==> src/rtl/ifetch_responder.sv <==
// IF-stage instruction responder: returns {inst@pc+4, inst@pc} pairs,
// replaying a one-entry pair buffer and filling misses over a req/ack bus.
module ifetch_responder #(
    parameter int ADDR_W = 32,
    parameter int INSN_W = 32,
    parameter int CNT_W  = 16
) (
    input  logic                clk_i,
    input  logic                reset_i,
    input  logic                req_valid_i,
    input  logic [ADDR_W-1:0]   req_pc_i,
    output logic                req_ready_o,
    output logic                rsp_valid_o,
    input  logic                rsp_ready_i,
    output logic [2*INSN_W-1:0] rsp_data_o,
    output logic [ADDR_W-1:0]   rsp_pc_o,
    input  logic                flush_i,
    input  logic                inval_i,
    output logic                mem_req_o,
    output logic [ADDR_W-1:0]   mem_addr_o,
    input  logic [INSN_W-1:0]   mem_rdata_i,
    input  logic                mem_ack_i,
    output logic [CNT_W-1:0]    stat_hit_o,
    output logic [CNT_W-1:0]    stat_miss_o
);

    localparam logic [2:0] S_IDLE  = 3'd0;
    localparam logic [2:0] S_RD0   = 3'd1;
    localparam logic [2:0] S_RD1   = 3'd2;
    localparam logic [2:0] S_RESP  = 3'd3;
    localparam logic [2:0] S_DRAIN = 3'd4;

    logic [2:0]          r_state;
    logic [ADDR_W-1:0]   r_pc;
    logic [INSN_W-1:0]   r_lo;
    logic                r_inval_pend;
    logic                r_buf_valid;
    logic [ADDR_W-1:0]   r_buf_tag;
    logic [2*INSN_W-1:0] r_buf_data;
    logic                r_rsp_valid;
    logic [2*INSN_W-1:0] r_rsp_data;
    logic [ADDR_W-1:0]   r_rsp_pc;
    logic                r_mem_req;
    logic [ADDR_W-1:0]   r_mem_addr;
    logic [CNT_W-1:0]    r_hit;
    logic [CNT_W-1:0]    r_miss;

    logic [ADDR_W-1:0]   w_pc;
    logic                w_accept;
    logic                w_hit;

    assign w_pc        = req_pc_i & ~ADDR_W'(3);
    assign req_ready_o = (r_state == S_IDLE) & ~flush_i;
    assign w_accept    = req_valid_i & req_ready_o;
    // A same-cycle invalidate turns a would-be hit into a miss.
    assign w_hit       = r_buf_valid & (r_buf_tag == w_pc) & ~inval_i;

    assign rsp_valid_o = r_rsp_valid;
    assign rsp_data_o  = r_rsp_data;
    assign rsp_pc_o    = r_rsp_pc;
    assign mem_req_o   = r_mem_req;
    assign mem_addr_o  = r_mem_addr;
    assign stat_hit_o  = r_hit;
    assign stat_miss_o = r_miss;

    always_ff @(posedge clk_i or posedge reset_i) begin
        if (reset_i) begin
            r_state      <= S_IDLE;
            r_pc         <= '0;
            r_lo         <= '0;
            r_inval_pend <= 1'b0;
            r_buf_valid  <= 1'b0;
            r_buf_tag    <= '0;
            r_buf_data   <= '0;
            r_rsp_valid  <= 1'b0;
            r_rsp_data   <= '0;
            r_rsp_pc     <= '0;
            r_mem_req    <= 1'b0;
            r_mem_addr   <= '0;
            r_hit        <= '0;
            r_miss       <= '0;
        end else begin
            if (inval_i) begin
                r_buf_valid <= 1'b0;
            end
            if (inval_i && (r_state == S_RD0 || r_state == S_RD1)) begin
                r_inval_pend <= 1'b1;
            end
            case (r_state)
                S_IDLE: begin
                    if (w_accept) begin
                        r_pc <= w_pc;
                        if (w_hit) begin
                            r_state     <= S_RESP;
                            r_rsp_valid <= 1'b1;
                            r_rsp_data  <= r_buf_data;
                            r_rsp_pc    <= w_pc;
                            if (r_hit != '1) r_hit <= r_hit + 1'b1;
                        end else begin
                            r_state      <= S_RD0;
                            r_mem_req    <= 1'b1;
                            r_mem_addr   <= w_pc;
                            r_inval_pend <= 1'b0;
                            if (r_miss != '1) r_miss <= r_miss + 1'b1;
                        end
                    end
                end
                S_RD0: begin
                    if (flush_i) begin
                        if (mem_ack_i) begin
                            r_state   <= S_IDLE;
                            r_mem_req <= 1'b0;
                        end else begin
                            r_state <= S_DRAIN;
                        end
                    end else if (mem_ack_i) begin
                        r_lo       <= mem_rdata_i;
                        r_state    <= S_RD1;
                        r_mem_addr <= r_pc + ADDR_W'(4);
                    end
                end
                S_RD1: begin
                    if (flush_i) begin
                        if (mem_ack_i) begin
                            r_state   <= S_IDLE;
                            r_mem_req <= 1'b0;
                        end else begin
                            r_state <= S_DRAIN;
                        end
                    end else if (mem_ack_i) begin
                        r_state     <= S_RESP;
                        r_mem_req   <= 1'b0;
                        r_rsp_valid <= 1'b1;
                        r_rsp_data  <= {mem_rdata_i, r_lo};
                        r_rsp_pc    <= r_pc;
                        if (!r_inval_pend && !inval_i) begin
                            r_buf_valid <= 1'b1;
                            r_buf_tag   <= r_pc;
                            r_buf_data  <= {mem_rdata_i, r_lo};
                        end
                    end
                end
                S_RESP: begin
                    if (flush_i || rsp_ready_i) begin
                        r_state     <= S_IDLE;
                        r_rsp_valid <= 1'b0;
                    end
                end
                S_DRAIN: begin
                    if (mem_ack_i) begin
                        r_state   <= S_IDLE;
                        r_mem_req <= 1'b0;
                    end
                end
                default: begin
                    r_state <= S_IDLE;
                end
            endcase
        end
    end

endmodule

==> config.mk <==
export PLATFORM = asap7
export DESIGN_NAME = ifetch_responder
export DESIGN_NICKNAME = d
export VERILOG_FILES = /design/src/rtl/ifetch_responder.sv
export SDC_FILE = /design/constraint.sdc
export NUM_CORES = 1
export LEC_CHECK = 0
export BUFFER_PORTS_ARGS = -buffer_cell BUFx2_ASAP7_75t_R
export CORE_UTILIZATION = 35
export CORNER = TC
export DETAILED_ROUTE_END_ITERATION = 8
export PLACE_DENSITY = 0.57
export SKIP_LAST_GASP = 1
export SYNTH_ARGS = -nofsm -noshare
export SYNTH_HDL_FRONTEND = slang
export SYNTH_SLANG_ARGS = --single-unit
export TNS_END_PERCENT = 50
==> constraint.sdc <==
# times in ps, capacitances in fF
create_clock -name clk_i -period 1001 [get_ports clk_i]
set_input_delay 200.2 -clock clk_i [delete_from_list [all_inputs] [get_ports clk_i]]
set_output_delay 200.2 -clock clk_i [all_outputs]
set_load 5 [all_outputs]
After elaboration in Yosys (flattened, before gate mapping):

Cells that the tools add are included.

* add/subtract/negate cells: 3
* $mul: 0
* divide/modulo/power cells: 0
* order comparisons: 0
* equal/unequal tests: 19
* shift-type cells: 0
* muxes and demuxes: 45
* bitwise gates (word level): 7
* reductions and logical operators: 22

Operators by type and width (count)
* $mux W32: 8
* $mux W64: 4
* $pmux W32 S2: 2
* $pmux W64 S2: 1
* $add A16 B1 Y16 const B: 2
* $add A32 B3 Y32 const B: 1
* $ne A16 B16 Y1 const B: 2
* $eq A30 B30 Y1: 1
* $mux W3: 8
* $ne A2 B2 Y1 const B: 10
* $mux W1: 18
* $reduce_and A4 Y1: 4
* $pmux W3 S5: 1
* $reduce_and A5 Y1: 3
* $eq A3 B2 Y1 const B: 2
* $ne A3 B3 Y1 const B: 2
* $pmux W1 S3: 2
* $reduce_and A6 Y1: 1
* $reduce_bool A3 Y1: 2
* $and A1 B1 Y1: 4
* $reduce_bool A2 Y1: 2
* $eq A3 B1 Y1 const B: 1
* $eq A3 B3 Y1 const B: 1
* $logic_not A3 Y1: 1
* 8 further kinds: 13

* bits in registers: 323
* latch bits: 0
* bits in writable memories: 0
* bits in read-only memories: 0
* output and inout port bits: 163
* logic and storage cells: 110
* memories kept: 0

Depth between registers and ports, before layout:

Gate-level depths: netlist of the first run.

* depth after elaboration: 7
* gate-level depth with buffers: 10

Least setup slack after synthesis of the first run:

No wires, ideal clock.

* path kind: input to register
* from: input port req_pc_i[11]
* to: register r_rsp_pc[10] (netlist: rsp_pc_o[10])
* arrival: 466.1 ps
* data required time: 975.2 ps
* setup slack: 509.1 ps
* stages on the path: 9
* cell sequence: BUFx2 > XOR2x2 > AND4x1 > AND4x1 > AO21x1 > NAND2x1 > BUFx2 > BUFx2 > AOI21x1

* word-level cells in the longest chain between the ends: 5

RTL lines
* from (decl): RTL line 11 `input logic [ADDR_W-1:0] req_pc_i,`
* $eq A30 B30 Y1: RTL line 56 `assign w_hit = r_buf_valid & (r_buf_tag == w_pc) & ~inval_i;`
* $and A1 B1 Y1 (2 in a row): RTL line 56
* $ne A2 B2 Y1 (no source line)
* $reduce_and A5 Y1 (no source line)
* to (signal assigned): RTL line 97 `r_rsp_pc <= w_pc;`
* to (signal assigned): RTL line 135 `r_rsp_pc <= r_pc;`
* to (decl): RTL line 42 `logic [ADDR_W-1:0] r_rsp_pc;`

No other way between the ends.
A chain may end at the register's enable or synchronous reset.

Final worst setup path of the first run:

* from: input port req_pc_i[21]
* to: register r_rsp_data[1] (netlist: rsp_data_o[1])

* word-level cells in the longest chain between the ends: 5

RTL lines
* $eq A30 B30 Y1: RTL line 56
* $and A1 B1 Y1 (2 in a row): RTL line 56
* $ne A2 B2 Y1 (no source line)
* $reduce_and A5 Y1 (no source line)
* to (signal assigned): RTL line 96 `r_rsp_data <= r_buf_data;`
* to (signal assigned): RTL line 134 `r_rsp_data <= {mem_rdata_i, r_lo};`
* to (decl): RTL line 41 `logic [2*INSN_W-1:0] r_rsp_data;`

No other way between the ends.

==> out/qor.yml, run 1 <==
outcome:
  status: "complete, no violations"
final_layout:
  syn_to_final_growth_pct: 16.2
  final_nets: 2191
  layoutNonFillerInstCount: 2376
  antenna_cells: 0
  final_cell_area_um2: 282
  layout_common_cells: "DFFASRHQNx1, TIEHIx1, BUFx2"
  drive_above_1_share_pct: 28.8
power:
  pwr_density_cell_nw_per_um2: 6750
  p_total_uw: 1900
  switching_share_pct: 39.5
  p_leak_uw: 0.199
  internal-power_uw: 1150
  p_seq_share_pct: 39.0
  power_frac_comb_pct: 45.1
  p_clk_share_pct: 15.9
  switching_power_uw: 752
  ir_worst_vdd_uv: 2710
placed_design:
  place_area_um2: 273
  dp_cells: 2341
  dp_hpwl_um: 3730
  io_buffers: 227
  place.gp.congestion: 0.551
clocking:
  cts_resized: 0
  clk_pin_slew_ps: 17
  cts_root_buf: "BUFx8"
  cts_tree: "built"
  worstSkewPairLatency_ps: 93
  h-tree-depth: 1
  cts.sinks: 319
  postCtsHoldBufs: 0
  cts_made_buffers: 20
  cts_setup_buffers: 0
  cts_buffer_depth: 3
min_path:
  hp-class: "reg2reg"
die:
  dieArea_um2: 803
  core_um2: 689
  num_io_pins: 234
  start_util_pct: 35.2
  rows: 97
  die_x_um: 28.3
  die_height_um: 28.3
timing:
  rsz0062_at_grt: "false"
  finalCritPeriodShare_pct: 57.2
  min_period_ps: 573
  timing.fmax_mhz: 1750
  worstMarginPinSlew_ps: 304
  hold_viol: 0
  fin_skew_ps: 10.6
  slew_headroom_pct: 5.08
  setup_viol_count_final: 0
  final.setup.tns_ps: 0
  drv_slew: 0
worst_setup_path:
  cpPeakStageDelay_ps: 103
  path_depth: 8
  crit_path_end: "rsp_data_o[1]"
  crit_family: "simple AND/OR/NAND/NOR gates"
  r2r-start: "r_state[0]"
  regToRegEndpoint: "rsp_data_o[8]"
  crit_chain: "BUFx2, XOR2x2, AND4x1, AND4x1, AO21x2, BUFx3, AND4x1, AO21x1"
  endpoint_kind: "flip-flop"
  ff2ff_path_depth: 7
  critPathMostFrequentCell: "AND4x1"
  cp_slowest_cell: "BUFx3"
  worstSetupStartpointType: "primary input"
  worstPathMaxFanout: 72
  cp.required_ps: 1068
  r2r_slack_ps: 485
  cp.arrival_ps: 640
  startpoint: "req_pc_i[21]"
  criticalPathCategory: "in2reg"
  path_buf_inv: 2
logic_synthesis:
  netlist_instances: 1655
  ys_ff_latch: 319
  syn_area_um2: 243
  ys_seq_area_share_pct: 49.8
  syn_avg_cell_area_um2: 0.147
  yosys_warnings: 1
  synth_cell_types: 31
global_routing:
  grt_start_max_net_pins: 132
  overflow: 0
  grt_pass1_vias: 15436
  grt_first_pass_wirelength_um: 8750
  grt_usage_pct: 8.45
drt:
  vias: 16698
  drtIter0Drc: 343
  totalWireLength_um: 5740
  dr.pass1.iters: 6
  drc: 0
  routed_wire_length_per_instance_um: 2.42
  vias_per_cell: 7.03
  drt.antenna.violating_nets: 0
flow_run:
  max-cap-violations: 0
## layout make-up
type | instances | area (um2)
clock buffer | 29 | 7.58
clock inverter | 6 | 1.18
fill | 3454 | 407
inverter | 176 | 7.80
multi-input combinational | 1036 | 105
sequential | 319 | 121
tap | 243 | 7.09
tie | 323 | 14.1
timing repair buffer | 244 | 18.4
## state kept, by name, indices dropped and copies added (netlist names)
name          flops
rsp_pc_o         30
r_state           3
r_pc             30
r_lo             32
stat_hit_o       16
r_buf_valid       1
mem_addr_o       30
rsp_valid_o       1
r_buf_tag        30
rsp_data_o       64
r_inval_pend      1
r_buf_data       64
mem_req_o         1
stat_miss_o      16
## stage by stage
step | utilization [%] | setup slack (ps) | hold slack, ps
after floorplan | - | 366 | 54.8
after global placement | 39.7 | 354 | 56.9
after detailed placement | 39.7 | 353 | 57.7
after CTS | 40.9 | 451 | 57.3
after global routing | 40.9 | 421 | 59.1
final | 40.9 | 428 | 56.9
## cell usage after synthesis
library cell / n / area [um2]
TIELOx1: 1 / 0.0437
OA31x2: 4 / 0.875
AO222x2: 4 / 0.700
OA211x2: 4 / 0.467
XNOR2x2: 22 / 3.53
INVx1: 176 / 7.70
AND4x1: 53 / 5.41
XOR2x2: 40 / 6.42
TIEHIx1: 1 / 0.0437
AOI21x1: 107 / 12.5
OA22x2: 1 / 0.146
NOR2x1: 45 / 3.94
OR5x1: 11 / 1.28
AND2x2: 77 / 6.74
AOI22x1: 2 / 0.292
AO221x1: 18 / 2.62
BUFx2: 119 / 8.68
NAND2x1: 211 / 18.5
BUFx3: 1 / 0.0875
BUFx6f: 2 / 0.292
AND5x1: 2 / 0.233
OR4x1: 23 / 2.35
AO21x1: 103 / 9.01
AND3x1: 91 / 7.96
NOR3x1: 1 / 0.160
OR3x1: 23 / 2.01
OR2x2: 16 / 1.40
DFFASRHQNx1: 319 / 121
OAI21x1: 11 / 1.28
NAND3x1: 2 / 0.321
OA21x2: 165 / 16.8
## power by group through the flow
| stage | logic [uW] | clock network [uW] | registers, uW |
|---|---|---|---|
| global placement | 856 | 0 | 750 |
| floorplan | 723 | 0 | 727 |
| detailed placement | 860 | 0 | 752 |
| CTS | 864 | 308 | 743 |
| finish | 858 | 302 | 742 |
| global route | 900 | 317 | 753 |
## how the worst min path moves through the flow
stage                              from             to  slack, ps  cells after the start
after floorplan           mem_addr_o[3]  mem_addr_o[3]         55                      1
after global placement    mem_addr_o[3]  mem_addr_o[3]         57                      1
after detailed placement      mem_req_o      mem_req_o         58                      1
after CTS                     mem_req_o      mem_req_o         57                      1
after global routing        rsp_pc_o[7]    rsp_pc_o[7]         59                      1
final                      rsp_pc_o[23]   rsp_pc_o[23]         57                      1
## worst register-to-register path, stage delays in order, from the launching register on
cell and delay [ps]:
DFFASRHQNx1 92, INVx1 37, OR3x1 42, OA21x2 29, NOR2x1 63, BUFx3 110, AND4x1 103, AO21x1 18
## kinds of logic (layout without fill, tap and decap cells)
group	count (synthesis)	count (layout)	synth area share [%]
AO/OA/AOI/OAI	419	419	18.4
AND/OR/NAND/NOR	555	555	20.7
XOR/XNOR	62	62	4.10
other	2	323	0.0360
buffers and inverters	298	455	6.90
flip-flops	319	319	49.8
## routing by layer
layer / vias up / wire, um / part of all wire (%) / track usage [%]
M7: - / 0 / 0 / 0
M6: 0 / 1 / 0.017 / 0
M5: 2 / 198 / 3.4 / 1.79
M4: 162 / 532 / 9.3 / 2.57
M3: 858 / 2770 / 48 / 17.0
M2: 9607 / 2250 / 39 / 20.0
M1: 6069 / - / - / -
No activity file was read; power rests on OpenSTA's default activity.
==> run 2: changes to the inputs <==
--- a/config.mk
+++ b/config.mk
@@ -5,11 +5,12 @@
 export SDC_FILE = /design/constraint.sdc
 export NUM_CORES = 1
 export LEC_CHECK = 0
+export ABC_AREA = 1
 export BUFFER_PORTS_ARGS = -buffer_cell BUFx2_ASAP7_75t_R
 export CORE_UTILIZATION = 35
 export CORNER = TC
 export DETAILED_ROUTE_END_ITERATION = 8
-export PLACE_DENSITY = 0.57
+export PLACE_DENSITY = 0.55
 export SKIP_LAST_GASP = 1
 export SYNTH_ARGS = -nofsm -noshare
 export SYNTH_HDL_FRONTEND = slang
==> constraint.sdc (replaced) <==
# times in ps, capacitances in fF
create_clock -name clk_i -period 590 [get_ports clk_i]
set_input_delay 118 -clock clk_i [delete_from_list [all_inputs] [get_ports clk_i]]
set_output_delay 118 -clock clk_i [all_outputs]
set_load 5 [all_outputs]
==> run 2 against run 1 <==
Synthesized area up 16%. Synthesized cell count up 22%. Worst hold slack worse by 13 ps. Sequential cell count unchanged. Critical path depth down 1. First-iteration DRC count down 2.0%. Clock-buffer cell count down 4. Routed wire length up 13%. Combinational power up 100%. Clock skew up 1.1 ps. Largest power group unchanged.
==> out/qor.yml, run 2 <==
clocking:
  cts.sinks: 319
  clk_pin_slew_ps: 17
  postCtsHoldBufs: 0
  cts_made_buffers: 20
  worstSkewPairLatency_ps: 95
  cts_setup_buffers: 0
  cts_resized: 0
  cts_buffer_depth: 3
  cts_root_buf: "BUFx8"
  cts_tree: "built"
  h-tree-depth: 1
final_layout:
  drive_above_1_share_pct: 18.8
  syn_to_final_growth_pct: 13.5
  final_cell_area_um2: 319
  final_nets: 2552
  fin_util_pct: 40.2
  layout_common_cells: "DFFASRHQNx1, TIEHIx1, NOR2x1"
  fill_cells: 3898
  antenna_cells: 0
timing:
  min_period_ps: 509
  final.setup.tns_ps: 0
  whs_ps: 44.2
  worstMarginPinSlew_ps: 224
  timing.fmax_mhz: 1970
  hold_viol: 0
  slew_headroom_pct: 30.0
  rsz0062_at_grt: "false"
  fin_skew_ps: 11.7
  setup_viol_count_final: 0
  drv_slew: 0
  finalCritPeriodShare_pct: 86.2
worst_setup_path:
  criticalPathCategory: "reg2reg"
  cp.arrival_ps: 572
  ff2ff_path_depth: 7
  worstPathMaxFanout: 65
  path_depth: 7
  path_buf_inv: 2
  endpoint_kind: "flip-flop"
  cpPeakStageDelay_ps: 148
  worstSetupStartpointType: "flip-flop"
  critPathMostFrequentCell: "OAI21x1"
  cp_slowest_cell: "NAND3x1"
  crit_chain: "INVx1, NOR2x2, AND3x1, BUFx6f, NAND3x1, OAI21x1, OAI21x1"
  cp.required_ps: 653
  crit_family: "simple AND/OR/NAND/NOR gates"
global_routing:
  grt_pass1_vias: 17409
  overflow: 0
  grt_usage_pct: 8.34
  grt_start_max_net_pins: 160
  grt_first_pass_wirelength_um: 9920
placed_design:
  place_area_um2: 311
  dp_hpwl_um: 4470
  place.gp.congestion: 0.540
  io_buffers: 227
flow_run:
  max-cap-violations: 0
logic_synthesis:
  yosys_warnings: 1
  synthTopCellsByArea: "DFFASRHQNx1, NOR2x1, AO21x1"
  synth_cell_types: 37
  synthFlopType: "DFFASRHQNx1"
  yosysTopAreaCell: "DFFASRHQNx1"
  ys_ff_latch: 319
  ys_seq_area_share_pct: 43.0
  yosysMostFrequentCell: "DFFASRHQNx1"
  netlist_instances: 2025
  synth_common_cells: "DFFASRHQNx1, NOR2x1, AO21x1, INVx1, OAI21x1"
  synth_top_cell_area_share_pct: 43.0
  syn_area_um2: 281
  syn_avg_cell_area_um2: 0.139
  async_reset_ff_share_pct: 100
drt:
  vias: 18649
  drc: 0
  drtIter0Drc: 336
  routed_wire_length_per_instance_um: 2.35
  dr.pass1.iters: 4
  totalWireLength_um: 6470
  vias_per_cell: 6.77
  drt.antenna.violating_nets: 0
die:
  start_util_pct: 35.4
  die_height_um: 30.3
  rows: 104
  num_io_pins: 234
  die_x_um: 30.3
  core_um2: 795
  dieArea_um2: 921
power:
  p_total_uw: 3450
  p_leak_uw: 0.210
  pwr_density_cell_nw_per_um2: 10800
  ir_worst_vdd_uv: 3750
min_path:
  hp-class: "in2async"
outcome:
  status: "complete, no violations"
-- run 2: area by class of cell --
cell class	count	area (um2)	share of cell area, %
tie cells	323	14.1	4.43
repair buffers	259	20.6	6.44
multi-input cells	1289	136	42.6
clock inverters	10	1.12	0.352
flip-flops and latches	319	121	37.9
clock buffers	25	6.94	2.17
inverters	269	12.0	3.77
well taps	261	7.61	2.38
-- run 2: cells by family after synthesis --
kind of cell	synth area share, %
simple gates	26.9
compound gates	17.4
buf+inv	8.64
flops	43.0
xor+xnor	4.07
other cells	0.0311
-- run 2: power by group --
group          switching [uW]  internal [uW]
sequential                259            953
combinational            1070            673
clock                     245            256
-- run 2: worst register-to-register path: stages, from the launching register on --
cell and delay (ps):
DFFASRHQNx1 74, INVx1 35, NOR2x2 30, AND3x1 34, BUFx6f 39, NAND3x1 213, OAI21x1 40, OAI21x1 14
-- run 2: final timing paths --
path / from / to / slack (ps)
worst max-delay path: r_state[1] / stat_hit_o[5] / 81
worst min-delay path: reset_i / rsp_data_o[1] / 44
worst max register to register: r_state[1] / stat_hit_o[5] / 81
worst min register to register: rsp_data_o[31] / rsp_data_o[31] / 56
max in group asynchronous: reset_i / r_buf_tag[21] / 385
min in group clk_i: mem_rdata_i[21] / r_lo[21] / 48
-- run 2: layer usage --
metal	vias to the layer above	share of wire, %	wire length (um)	GRT usage, %
M1	6958	-	-	-
M2	10615	42	2690	20.6
M3	915	48	3120	16.8
M4	161	7.5	482	1.77
M5	0	2.8	178	1.55
M6	0	0	0	0
M7	-	0	0	0
-- run 2: stage by stage --
| stage | worst slack (ps) | cells |
|---|---|---|
| final | 81.4 | 2755 |
| after global routing | 82.2 | 2755 |
| after CTS | 159 | 2754 |
| after detailed placement | 119 | 2719 |
| after global placement | 122 | 2719 |
| after floorplan | 37.7 | 2346 |
==> run 3: changes to the inputs <==
--- a/config.mk
+++ b/config.mk
@@ -5,12 +5,12 @@
 export SDC_FILE = /design/constraint.sdc
 export NUM_CORES = 1
 export LEC_CHECK = 0
-export ABC_AREA = 1
+export ABC_AREA = 0
 export BUFFER_PORTS_ARGS = -buffer_cell BUFx2_ASAP7_75t_R
 export CORE_UTILIZATION = 35
 export CORNER = TC
 export DETAILED_ROUTE_END_ITERATION = 8
-export PLACE_DENSITY = 0.55
+export PLACE_DENSITY = 0.56
 export SKIP_LAST_GASP = 1
 export SYNTH_ARGS = -nofsm -noshare
 export SYNTH_HDL_FRONTEND = slang
==> run 3 against run 2 <==
Critical path type unchanged. Non-clock buffer count shrank 2. Global-route usage rose by 0.20 points. Register-to-register slack better by 46 ps. Sequential share of layout area grew 4.9 points. Fmax is 9.9% higher. Routed wire length fell by 10%. Critical path depth up 1. Sequential cell count unchanged. Critical endpoint is now rsp_data_o[16]. Combinational power shrank 16%. Final cell count shrank 13%.
==> out/qor.yml, run 3 (synthesized netlist as in run 1, its figures left out) <==
timing:
  finalCritPeriodShare_pct: 78.4
  drv_slew: 0
  final.setup.tns_ps: 0
  setup_slack_ps: 127
  fin_skew_ps: 8.92
  hold_viol: 0
  setup_viol_count_final: 0
  worstMarginPinSlew_ps: 231
  rsz0062_at_grt: "false"
  timing.fmax_mhz: 2160
  slew_headroom_pct: 27.9
  min_period_ps: 463
final_layout:
  final_cell_area_um2: 283
  layout_common_cells: "DFFASRHQNx1, TIEHIx1, BUFx2"
  drive_above_1_share_pct: 29.1
  layoutNonFillerInstCount: 2385
  syn_to_final_growth_pct: 16.4
  antenna_cells: 0
  final_nets: 2204
drt:
  vias_per_cell: 7.11
  drt.antenna.violating_nets: 0
  drtIter0Drc: 391
  routed_wire_length_per_instance_um: 2.44
  vias: 16963
  totalWireLength_um: 5810
  dr.pass1.iters: 5
  drc: 0
global_routing:
  grt_pass1_vias: 15398
  overflow: 0
  grt_start_max_net_pins: 115
  grt_usage_pct: 8.54
  grt_first_pass_wirelength_um: 8810
power:
  p_leak_uw: 0.202
  switching_power_uw: 1270
  p_seq_share_pct: 39.3
  switching_share_pct: 39.5
  p_total_uw: 3210
  internal-power_uw: 1940
  power_frac_comb_pct: 45.6
  ir_worst_vdd_uv: 4320
  pwr_density_cell_nw_per_um2: 11400
  p_clk_share_pct: 15.2
flow_run:
  max-cap-violations: 0
worst_setup_path:
  startpoint: "r_state[0]"
  cp.arrival_ps: 532
  regToRegEndpoint: "rsp_data_o[16]"
  endpoint_kind: "flip-flop"
  ff2ff_path_depth: 8
  r2r-start: "r_state[0]"
  criticalPathCategory: "reg2reg"
  crit_path_end: "rsp_data_o[16]"
  cp.required_ps: 659
  worstSetupStartpointType: "flip-flop"
  r2r_slack_ps: 127
  worstPathMaxFanout: 98
placed_design:
  place_area_um2: 275
  io_buffers: 227
  place_ws_ps: 127
  place.gp.congestion: 0.545
  dp_hpwl_um: 3820
  dp_cells: 2353
die:
  core_um2: 689
  die_x_um: 28.3
  start_util_pct: 35.2
  num_io_pins: 234
  die_height_um: 28.3
  rows: 97
  dieArea_um2: 803
outcome:
  status: "complete, no violations"
clocking:
  cts_buffer_depth: 3
  postCtsHoldBufs: 0
  cts_setup_buffers: 0
  cts_tree: "built"
  clk_pin_slew_ps: 16
  cts_made_buffers: 20
  h-tree-depth: 1
  cts.sinks: 319
  cts_root_buf: "BUFx8"
  worstSkewPairLatency_ps: 92
  cts_resized: 0
min_path:
  hp-class: "in2async"
[run 3: how the worst min path moves through the flow]
stage / startpoint / to / cells past startpoint
final: reset_i / rsp_pc_o[30] / 2
after global routing: reset_i / rsp_pc_o[30] / 2
after CTS: mem_ack_i / mem_req_o / 2
after detailed placement: mem_addr_o[3] / mem_addr_o[3] / 1
after global placement: mem_addr_o[3] / mem_addr_o[3] / 1
after floorplan: mem_addr_o[3] / mem_addr_o[3] / 1
[run 3: layout make-up]
| cell class | instances | area (um2) |
|---|---|---|
| Fill cell | 3474 | 406 |
| Sequential cell | 319 | 121 |
| Multi-Input combinational cell | 1036 | 105 |
| Timing Repair Buffer | 257 | 20.2 |
| Tie cell | 323 | 14.1 |
| Inverter | 176 | 7.80 |
| Clock buffer | 27 | 7.20 |
| Tap cell | 243 | 7.09 |
| Clock inverter | 4 | 0.321 |
[run 3: worst max-delay path, cell delays in order (launching register included)]
cell and delay [ps]:
DFFASRHQNx1 92, INVx1 35, OR3x1 41, BUFx10 42
OA21x2 45, NOR2x1 17, BUFx6f 62, AND4x1 53
AO21x1 18
[run 3: metal layers]
| layer | vias up | wire length, um | GRT usage (%) |
|---|---|---|---|
| M7 | - | 0 | 0 |
| M6 | 2 | 0 | 0 |
| M5 | 6 | 194 | 1.79 |
| M4 | 166 | 497 | 2.24 |
| M3 | 829 | 2840 | 17.5 |
| M2 | 9869 | 2280 | 20.3 |
| M1 | 6091 | - | - |
[run 3: power by group through the flow]
| stage | clock (uW) | sequential (uW) | combinational (uW) |
|---|---|---|---|
| finish | 487 | 1260 | 1460 |
| global route | 515 | 1280 | 1530 |
| CTS | 497 | 1260 | 1470 |
| detailed placement | 0 | 1280 | 1470 |
| global placement | 0 | 1270 | 1460 |
| floorplan | 0 | 1230 | 1230 |
[run 3: metrics by stage]
step | util [%] | hold WS [ps]
CTS | 41.0 | 38.6
global route | 41.0 | 30.5
global placement | 39.9 | 57.5
floorplan | - | 54.8
detailed placement | 39.9 | 57.9
finish | 41.0 | 38.1
